--- src/rtl/rename_ctrl_pkg.sv ---
// Shared definitions for the rename stage controller: default widths,
// the reserved "no tag" encoding and the sequencer state encoding.
package rename_ctrl_pkg;

  localparam int ROB_TAG_LEN_DEF  = 3;
  localparam int REG_ADDR_LEN_DEF = 5;
  // src1, src2 and dest packed side by side
  localparam int ARCH_REG_FIELDS  = 3;

  // Tags 0..2^N-2 are allocatable; all-ones means "no tag" in the map table.
  localparam int ROB_SIZE_DEF = (1 << ROB_TAG_LEN_DEF) - 1;
  localparam logic [ROB_TAG_LEN_DEF-1:0] NO_TAG = {ROB_TAG_LEN_DEF{1'b1}};

  typedef enum logic [1:0] {
    RUN   = 2'd0,
    STALL = 2'd1,
    FLUSH = 2'd2
  } rename_state_e;

endpackage

--- src/rtl/rename_ctrl_rob_tag_alloc.sv ---
// Circular ROB tag allocator: tail pointer of the next tag to hand out and
// the count of tags still free. Clear restores the empty-ROB condition.
module rename_ctrl_rob_tag_alloc
  import rename_ctrl_pkg::*;
#(
  parameter int ROB_TAG_LEN = ROB_TAG_LEN_DEF,
  parameter int ROB_SIZE    = (1 << ROB_TAG_LEN) - 1
) (
  input  logic                   clk,
  input  logic                   reset,
  input  logic                   alloc_i,
  input  logic                   free_i,
  input  logic                   clear_i,
  output logic [ROB_TAG_LEN-1:0] tag_o,
  output logic [ROB_TAG_LEN-1:0] free_cnt_o,
  output logic                   empty_o
);

  localparam logic [ROB_TAG_LEN-1:0] SIZE_V = ROB_TAG_LEN'(ROB_SIZE);
  localparam logic [ROB_TAG_LEN-1:0] LAST_V = ROB_TAG_LEN'(ROB_SIZE - 1);

  logic [ROB_TAG_LEN-1:0] tail_q, tail_d;
  logic [ROB_TAG_LEN-1:0] free_cnt_q, free_cnt_d;

  // Next tail / free count: clear wins, alloc and free cancel each other out
  always_comb begin
    tail_d     = tail_q;
    free_cnt_d = free_cnt_q;
    if (clear_i) begin
      tail_d     = '0;
      free_cnt_d = SIZE_V;
    end else begin
      if (alloc_i) begin
        tail_d = (tail_q == LAST_V) ? '0 : tail_q + 1'b1;
      end
      case ({alloc_i, free_i})
        2'b10:   free_cnt_d = free_cnt_q - 1'b1;
        2'b01: begin
          // A return with nothing outstanding is bogus; hold at full.
          if (free_cnt_q != SIZE_V) free_cnt_d = free_cnt_q + 1'b1;
        end
        default: free_cnt_d = free_cnt_q;
      endcase
    end
  end

  // Allocator state registers
  always_ff @(posedge clk) begin
    if (reset) begin
      tail_q     <= '0;
      free_cnt_q <= SIZE_V;
    end else begin
      tail_q     <= tail_d;
      free_cnt_q <= free_cnt_d;
    end
  end

  assign tag_o      = tail_q;
  assign free_cnt_o = free_cnt_q;
  assign empty_o    = (free_cnt_q == '0);

  // Commit arriving while every tag is already free means the ROB lost track
  a_no_free_when_full: assert property (
    @(posedge clk) disable iff (reset)
      !(free_i && !clear_i && (free_cnt_q == SIZE_V)));

endmodule

--- src/rtl/rename_ctrl.sv ---
// Rename stage sequencer: one-entry hold register for the decoded instruction,
// RUN/STALL/FLUSH control, ROB tag allocation and map table command muxing.
module rename_ctrl
  import rename_ctrl_pkg::*;
#(
  parameter int ROB_TAG_LEN  = ROB_TAG_LEN_DEF,
  parameter int ROB_SIZE     = (1 << ROB_TAG_LEN) - 1,
  parameter int REG_ADDR_LEN = REG_ADDR_LEN_DEF,
  parameter int ARCH_REG_LEN = ARCH_REG_FIELDS * REG_ADDR_LEN
) (
  input  logic                    clk,
  input  logic                    reset,
  input  logic                    in_valid,
  output logic                    in_ready,
  input  logic [ARCH_REG_LEN-1:0] in_arch_reg,
  input  logic                    in_has_dest,
  input  logic                    rs_full,
  input  logic                    commit_valid,
  input  logic [REG_ADDR_LEN-1:0] commit_reg,
  input  logic [ROB_TAG_LEN-1:0]  commit_tag,
  input  logic                    cdb_valid,
  input  logic [ROB_TAG_LEN-1:0]  cdb_tag,
  input  logic                    flush,
  output logic [ARCH_REG_LEN-1:0] arch_reg,
  output logic                    assign_flag,
  output logic [ROB_TAG_LEN-1:0]  assign_rob_tag,
  output logic                    return_flag,
  output logic [REG_ADDR_LEN-1:0] reg_addr_from_rob,
  output logic [ROB_TAG_LEN-1:0]  rob_tag_from_rob,
  output logic                    ready_flag,
  output logic [ROB_TAG_LEN-1:0]  rob_tag_from_cdb,
  output logic                    mt_clear,
  output logic                    disp_valid
);

  rename_state_e state_q, state_d;

  logic                    hold_valid_q, hold_valid_d;
  logic [ARCH_REG_LEN-1:0] hold_reg_q, hold_reg_d;
  logic                    hold_has_dest_q, hold_has_dest_d;

  logic                    alloc_empty;
  logic [ROB_TAG_LEN-1:0]  alloc_tag;
  logic [ROB_TAG_LEN-1:0]  alloc_free_cnt;

  logic st_run;
  logic st_flush;
  logic can_fire;
  logic fire;
  logic accept;

  assign st_run   = (state_q == RUN);
  assign st_flush = (state_q == FLUSH);
  // Resources available regardless of state; used to leave STALL
  assign can_fire = hold_valid_q & ~alloc_empty & ~rs_full;
  // A flush in the same cycle squashes the held instruction instead of issuing it
  assign fire     = st_run & can_fire & ~flush;
  // Decode is not accepted on a flush cycle so nothing it hands over is lost
  assign in_ready = st_run & ~flush & (~hold_valid_q | fire);
  assign accept   = in_valid & in_ready;

  rename_ctrl_rob_tag_alloc #(
    .ROB_TAG_LEN (ROB_TAG_LEN),
    .ROB_SIZE    (ROB_SIZE)
  ) u_alloc (
    .clk        (clk),
    .reset      (reset),
    .alloc_i    (fire),
    .free_i     (commit_valid),
    .clear_i    (st_flush),
    .tag_o      (alloc_tag),
    .free_cnt_o (alloc_free_cnt),
    .empty_o    (alloc_empty)
  );

  // Hold register next state: emptied in FLUSH, loaded on accept, drained on fire
  always_comb begin
    hold_valid_d    = hold_valid_q;
    hold_reg_d      = hold_reg_q;
    hold_has_dest_d = hold_has_dest_q;
    if (st_flush) begin
      hold_valid_d = 1'b0;
    end else if (accept) begin
      hold_valid_d    = 1'b1;
      hold_reg_d      = in_arch_reg;
      hold_has_dest_d = in_has_dest;
    end else if (fire) begin
      hold_valid_d = 1'b0;
    end
  end

  // Next-state logic of the RUN/STALL/FLUSH sequencer
  always_comb begin
    state_d = state_q;
    if (flush) begin
      state_d = FLUSH;
    end else begin
      case (state_q)
        RUN:     if (hold_valid_q && !fire) state_d = STALL;
        STALL:   if (can_fire) state_d = RUN;
        FLUSH:   state_d = RUN;
        default: state_d = RUN;
      endcase
    end
  end

  // State and hold registers
  always_ff @(posedge clk) begin
    if (reset) begin
      state_q         <= RUN;
      hold_valid_q    <= 1'b0;
      hold_reg_q      <= '0;
      hold_has_dest_q <= 1'b0;
    end else begin
      state_q         <= state_d;
      hold_valid_q    <= hold_valid_d;
      hold_reg_q      <= hold_reg_d;
      hold_has_dest_q <= hold_has_dest_d;
    end
  end

  // Map table / dispatch command outputs; commit and CDB pass through except in FLUSH
  always_comb begin
    disp_valid        = fire;
    assign_flag       = fire & hold_has_dest_q;
    arch_reg          = hold_reg_q;
    assign_rob_tag    = alloc_tag;
    return_flag       = ~st_flush & commit_valid;
    reg_addr_from_rob = commit_reg;
    rob_tag_from_rob  = commit_tag;
    ready_flag        = ~st_flush & cdb_valid;
    rob_tag_from_cdb  = cdb_tag;
    mt_clear          = st_flush;
  end

endmodule

--- config.mk ---
export PLATFORM = ihp-sg13g2
export DESIGN_NAME = rename_ctrl
export DESIGN_NICKNAME = d
export VERILOG_FILES = /design/src/rtl/rename_ctrl_pkg.sv /design/src/rtl/rename_ctrl_rob_tag_alloc.sv /design/src/rtl/rename_ctrl.sv
export SDC_FILE = /design/constraint.sdc
export NUM_CORES = 1
export LEC_CHECK = 0
export ABC_CLOCK_PERIOD_IN_PS = 1100
export BUFFER_PORTS_ARGS = -buffer_cell sg13g2_buf_4
export CAP_MARGIN = 15
export CORE_MARGIN = 24
export CORE_UTILIZATION = 25
export CTS_CLUSTER_DIAMETER = 50
export DETAILED_ROUTE_END_ITERATION = 8
export GPL_TIMING_DRIVEN = 0
export PLACE_DENSITY = 0.59
export SKIP_CTS_REPAIR_TIMING = 1
export SYNTH_ARGS = -nofsm -noshare
export SYNTH_HDL_FRONTEND = slang
export SYNTH_SLANG_ARGS = --single-unit
--- constraint.sdc ---
create_clock -name clk -period 1.1 [get_ports clk]
set_clock_uncertainty 0.1 [all_clocks]
set_input_delay 0.055 -clock clk [delete_from_list [all_inputs] [get_ports clk]]
set_output_delay 0.055 -clock clk [all_outputs]
set_load 0.1 [all_outputs]
==> flow_metrics.tcl, run 1 <==
set metrics [dict create \
    multi_input_area_sq_mm 0.00119 \
    worst_hold_path_type "input pin to flop" \
    r2r_start "u_alloc.free_cnt_o[0]$_SDFFE_PP1P_" \
    synthFlopType "dfrbpq_1" \
    route.metal3.wl_um 3100 \
    drcViolationCount 0 \
    yosysSeqAreaShare 0.474 \
    drive_gt1_frac 0.335 \
    setup.worst_path.class "flop to flop" \
    vdd_ir_drop_max_uv 5180 \
    cap_viol_max_count 0 \
    cp_max_fo 7 \
    die_h_um 150 \
    drv_fanout 0 \
    dpl.hpwl_um 5160 \
    ys_warn_count 1 \
    p_int_uw 1630 \
    clk_pin_slew_worst_paths_ns 0.05 \
    comb_power_share 0.233 \
    hold_end "arch_reg[3]$_SDFFE_PP0P_" \
    tightest_slew_ns 0.202 \
    p_clk_frac 0.179 \
    r2r-end "u_alloc.free_cnt_o[0]$_SDFFE_PP1P_" \
    status "finished with violations" \
    vias 1295 \
    die_area_sq_mm 0.0224 \
    period_needed_ns 1.29 \
    num_antenna_cells 0 \
    drt-initial-drc-count 45 \
    drt-metal2-wl_um 3380 \
    cts_buffer_depth 2 \
    finalWorstSetupSlack_ns -0.193 \
    worstPathArrival_ns 1.25 \
    initial_core_util 0.260 \
    fp-row-count 26 \
    cts_tree "built" \
    hold_violations 0 \
    finalCritPeriodShare 1.18 \
    synth_common_cells "nor2b_1, dfrbpq_1, mux2_1" \
    ff2ff_path_depth 10 \
    grt_antenna_before_repair 0 \
    routabilityCongestion 0.519 \
    final_util 0.423 \
    power.density_mw_per_mm2 509 \
    grt_usage 0.0377 \
    metal4_length_um 25 \
    grt_pass1_vias 1298 \
    drt_first_pass_iters 4 \
    stdcell_area_sq_mm 0.00421 \
    synth.avg_cell_area_sq_um 16.9 \
    drt-vias-per-instance 4.76 \
    io_buffer_count 56 \
    worstPathRequired_ns 1.06 \
    cts_root_buf "buf_4" \
    crit_path_start_kind "flop" \
    synthesis.area_sq_mm 0.00258 \
    wl_um 6510 \
    ys_top_cells_by_area "dfrbpq_1, nor2b_1, mux2_1, buf_1, a21oi_1" \
    h-tree-depth 2 \
    ios 69 \
    setup_viol 23 \
    rsz0062_at_grt "yes" \
    hp-start "reset" \
    clk_latency_ns 0.19 \
    synth-seq-cells 25 \
    worstHoldPathCells 3 \
    end_kind "flop" \
    area.growth.synth_to_final_pct 63.1 \
    nNetsFinal 305 \
    grt_pass1_wl_um 9070 \
    r2r_setup_slack_ns -0.19 \
    coreArea_sq_mm 0.00995 \
    placed_cell_area_sq_mm 0.00368 \
    synth.most_common_cell "nor2b_1" \
    avgRoutedWirePerCell_um 23.9 \
    num-fill-cells 628 \
    p_seq_frac 0.588 \
    largest_reg_flops 15 \
    seq_area_sq_mm 0.00123 \
    cts_inserted_buffers 5 \
    maxSlewViolCount 0 \
    overflow 0 \
    grt_max_degree 9 \
    clock_sink_count 25 \
    yosysTopAreaCell "dfrbpq_1" \
    taps 0 \
    slew_headroom 0.919 \
    syn_inst 153 \
    synth_cell_types 29 \
    synth_top_area_frac 0.474 \
    p_leak_uw 0.389 \
    violations "negative setup slack" \
    swShare 0.237 \
    die_w_um 150 \
    ant_nets 0 \
    p_sw_uw 509 \
    fmax_ghz 0.773 \
]
[worst max path at each step]
stage                                        from                            endpoint  slack (ns)
3_3_place_gp              state_q[1]$_SDFFE_PP0P_                         assign_flag       -0.15
4_1_cts        u_alloc.free_cnt_o[0]$_SDFFE_PP1P_                         assign_flag       -0.58
3_5_place_dp   u_alloc.free_cnt_o[0]$_SDFFE_PP1P_            arch_reg[9]$_SDFFE_PP0P_       -0.55
2_1_floorplan             state_q[1]$_SDFFE_PP0P_                         assign_flag       -0.14
5_1_grt        u_alloc.free_cnt_o[0]$_SDFFE_PP1P_  u_alloc.free_cnt_o[0]$_SDFFE_PP1P_       -0.26
6_report       u_alloc.free_cnt_o[0]$_SDFFE_PP1P_  u_alloc.free_cnt_o[0]$_SDFFE_PP1P_       -0.19
[power groups by stage]
stage | Sequential [uW] | Clock (uW) | Combinational (uW)
after detailed placement | 1280 | 0 | 455
after floorplan | 1360 | 0 | 229
after global routing | 1260 | 449 | 525
after global placement | 1280 | 0 | 447
final | 1260 | 383 | 499
after CTS | 1260 | 410 | 456
[cells in the final DEF (no fill, tap or decap), types with 2 or more instances in the layout]
cell type / instances
buf_1: 34
dfrbpq_2: 3
tiehi: 25
buf_16: 5
dlygate4sd3_1: 3
nor3_2: 2
nor2_1: 4
nand2b_1: 2
dfrbpq_1: 22
buf_8: 7
mux2_1: 16
nor4_1: 4
nand2_1: 5
o21ai_1: 5
nor4_2: 3
buf_2: 2
nand3_1: 2
nor2b_1: 33
nor3_1: 2
a21oi_1: 7
a21oi_2: 2
inv_1: 6
buf_4: 59
and2_1: 5
[metrics by stage]
step	total power (uW)	hold slack [ns]	setup WS (ns)	instances	setup TNS (ns)
global route	2240	0.0000916	-0.259	272	-3.57
floorplan	1590	0.0451	-0.136	177	-0.514
detailed placement	1730	0.126	-0.545	241	-7.74
global placement	1720	0.124	-0.149	233	-2.04
CTS	2130	-0.0871	-0.582	249	-8.86
finish	2140	0.00222	-0.193	272	-2.25
[routing by layer]
| metal | vias up | share of wire | track usage |
|---|---|---|---|
| Metal1 | 741 | - | - |
| Metal2 | 546 | 0.52 | 0.0859 |
| Metal4 | 0 | 0.0038 | 0 |
| Metal3 | 8 | 0.48 | 0.0667 |
| Metal5 | - | 0 | 0 |
[worst max-delay path, cell delays in order (launching register included)]
cell and delay [ns]:
dfrbpq_2 0.21, buf_8 0.08, nor3_2 0.12, nand3b_1 0.11
buf_4 0.11, inv_4 0.03, buf_8 0.07, buf_2 0.08
buf_1 0.08, and4_1 0.08, nor4_2 0.08
[area by class of cell]
type                       instances  area share
buffer                            17      0.0422
clock buffer                       5      0.0172
timing repair buffer              88       0.311
tie                               25      0.0430
multi-input combinational        104       0.282
inverter                           5     0.00818
clock inverter                     3     0.00387
sequential                        25       0.292
[kinds of logic (layout without fill, tap and decap cells)]
group / Yosys count / in the layout / synth area share
AOI/OAI and AO/OA: 16 / 16 / 0.0597
buffers and inverters: 23 / 118 / 0.0787
DFF: 25 / 25 / 0.474
muxes: 16 / 16 / 0.112
other: 1 / 25 / 0.00281
and+or+nand+nor: 72 / 72 / 0.272
Note: power is estimated with default switching activity, not from simulation.
==> run 2, diff against run 1 <==
Settings changed: CELL_PAD_IN_SITES_DETAIL_PLACEMENT set to 1, CELL_PAD_IN_SITES_GLOBAL_PLACEMENT set to 2, PLACE_DENSITY 0.59 to 0.83.
==> flow_metrics.tcl, run 2 (same netlist as run 1, synthesis figures left out) <==
set metrics [dict create \
    worstPathRequired_ns 0.94 \
    overflow 0 \
    path_depth 8 \
    drcViolationCount 0 \
    vias 1308 \
    drt-vias-per-instance 4.69 \
    wl_um 6960 \
    fp-row-count 26 \
    routabilityCongestion 0.538 \
    clk_latency_ns 0.19 \
    setup_viol 23 \
    final_util 0.421 \
    area.growth.synth_to_final_pct 62.0 \
    avgRoutedWirePerCell_um 24.9 \
    drive_gt1_frac 0.315 \
    metal4_usage 0 \
    ios 69 \
    crit_path_frequent_cell "buf_8" \
    rsz0062_at_grt "yes" \
    end_kind "output pin" \
    fmax_ghz 0.783 \
    violations "negative setup slack" \
    grt_usage 0.0396 \
    status "finished with violations" \
    clk_pin_slew_worst_paths_ns 0.05 \
    cp_max_fo 5 \
    worstPathArrival_ns 1.12 \
    crit_path_start_kind "flop" \
    worst_hold_path_type "input pin to flop" \
    worstHoldPathCells 3 \
    cp_slowest_stage_delay_ns 0.20 \
    clock_sink_count 25 \
    setup.worst_path.class "flop to output pin" \
    grt_antenna_before_repair 0 \
    grt_max_degree 9 \
    die_w_um 150 \
    finalWorstSetupSlack_ns -0.178 \
    cap_viol_max_count 0 \
    grt_pass1_vias 1378 \
    finalCritPeriodShare 1.16 \
    coreArea_sq_mm 0.00995 \
    h-tree-depth 2 \
    crit_family "buffers and inverters" \
    power.total_uw 2140 \
    post-place-ws_ns -0.548 \
    vdd_ir_drop_max_uv 2950 \
    period_needed_ns 1.28 \
    drt-initial-drc-count 46 \
    grt_pass1_wl_um 9510 \
    cts_buffer_depth 2 \
    busiest_layer "Metal2" \
    ff2ff_path_depth 10 \
    path_buf_inv 5 \
    tightest_slew_ns 0.191 \
    hp-start "reset" \
    initial_core_util 0.260 \
    r2r_start "u_alloc.free_cnt_o[0]$_SDFFE_PP1P_" \
    power.density_mw_per_mm2 510 \
    slowest_stage "dfrbpq_2" \
    drt_first_pass_iters 4 \
    cp_cell_sequence "buf_8 -> nor3_2 -> nand3b_1 -> buf_4 -> inv_4 -> buf_8 -> and2_2 -> buf_16" \
    cts_root_buf "buf_4" \
    startpoint "u_alloc.free_cnt_o[0]$_SDFFE_PP1P_" \
    largest_reg_flops 15 \
    hold_violations 0 \
    final_common_cell "buf_4" \
    dpl.hpwl_um 5430 \
    taps 0 \
    maxSlewViolCount 0 \
    die_area_sq_mm 0.0224 \
    ant_nets 0 \
    drv_fanout 0 \
    cts_inserted_buffers 5 \
    nNetsFinal 312 \
    fin_hold_ws_ns 0.0113 \
    grt_util_metal2 0.0888 \
    slew_headroom 0.924 \
    p_leak_uw 0.367 \
    io_buffer_count 56 \
    use_metal3 0.0711 \
    cts_tree "built" \
    num_antenna_cells 0 \
    final_cell_mix "buf_4, buf_1, nor2b_1, tiehi, dfrbpq_1" \
    die_h_um 150 \
]
## run 2: report_power, final
group / total, uW / internal (uW) / switching [uW]
Clock: 380 / 176 / 203
Sequential: 1260 / 1250 / 11.9
Combinational: 493 / 203 / 290
Total: 2140 / 1630 / 505
## run 2: layout make-up
cell class / count / area (sq um)
Buffer: 17 / 178
Multi-Input combinational cell: 104 / 1180
Clock inverter: 3 / 16.3
Fill cell: 709 / 5770
Sequential cell: 25 / 1230
Timing Repair Buffer: 95 / 1290
Clock buffer: 5 / 72.6
Tie cell: 25 / 181
Inverter: 5 / 34.5
## run 2: tightest hold or removal path, delay by kind of cell
kind,cells,cell delay [ns]
buf+inv,1,0.07
mux,1,0.11
simple gates,1,0.04
## run 2: path summary, 6_finish.rpt
path                                        endpoint  slack [ns]
setup / recovery                         assign_flag       -0.18
hold / removal              arch_reg[3]$_SDFFE_PP0P_        0.01
setup reg to reg  u_alloc.free_cnt_o[0]$_SDFFE_PP1P_       -0.17
hold reg to reg            hold_valid_q$_SDFFE_PP0P_        0.24
## run 2: per-layer routing
metal   up-vias  wire [um]
Metal2      550       3630
Metal3        7       3300
Metal1      751          -
Metal5        -          0
Metal4        0         35
## run 2: through the flow
| step | instances | TNS [ns] | area, sq um |
|---|---|---|---|
| detailed placement | 241 | -7.85 | 3680 |
| finish | 279 | -2.04 | 4190 |
| global route | 279 | -3.63 | 4190 |
| global placement | 233 | -2.24 | 3620 |
| CTS | 249 | -9.20 | 3760 |
| floorplan | 177 | -0.514 | 2810 |
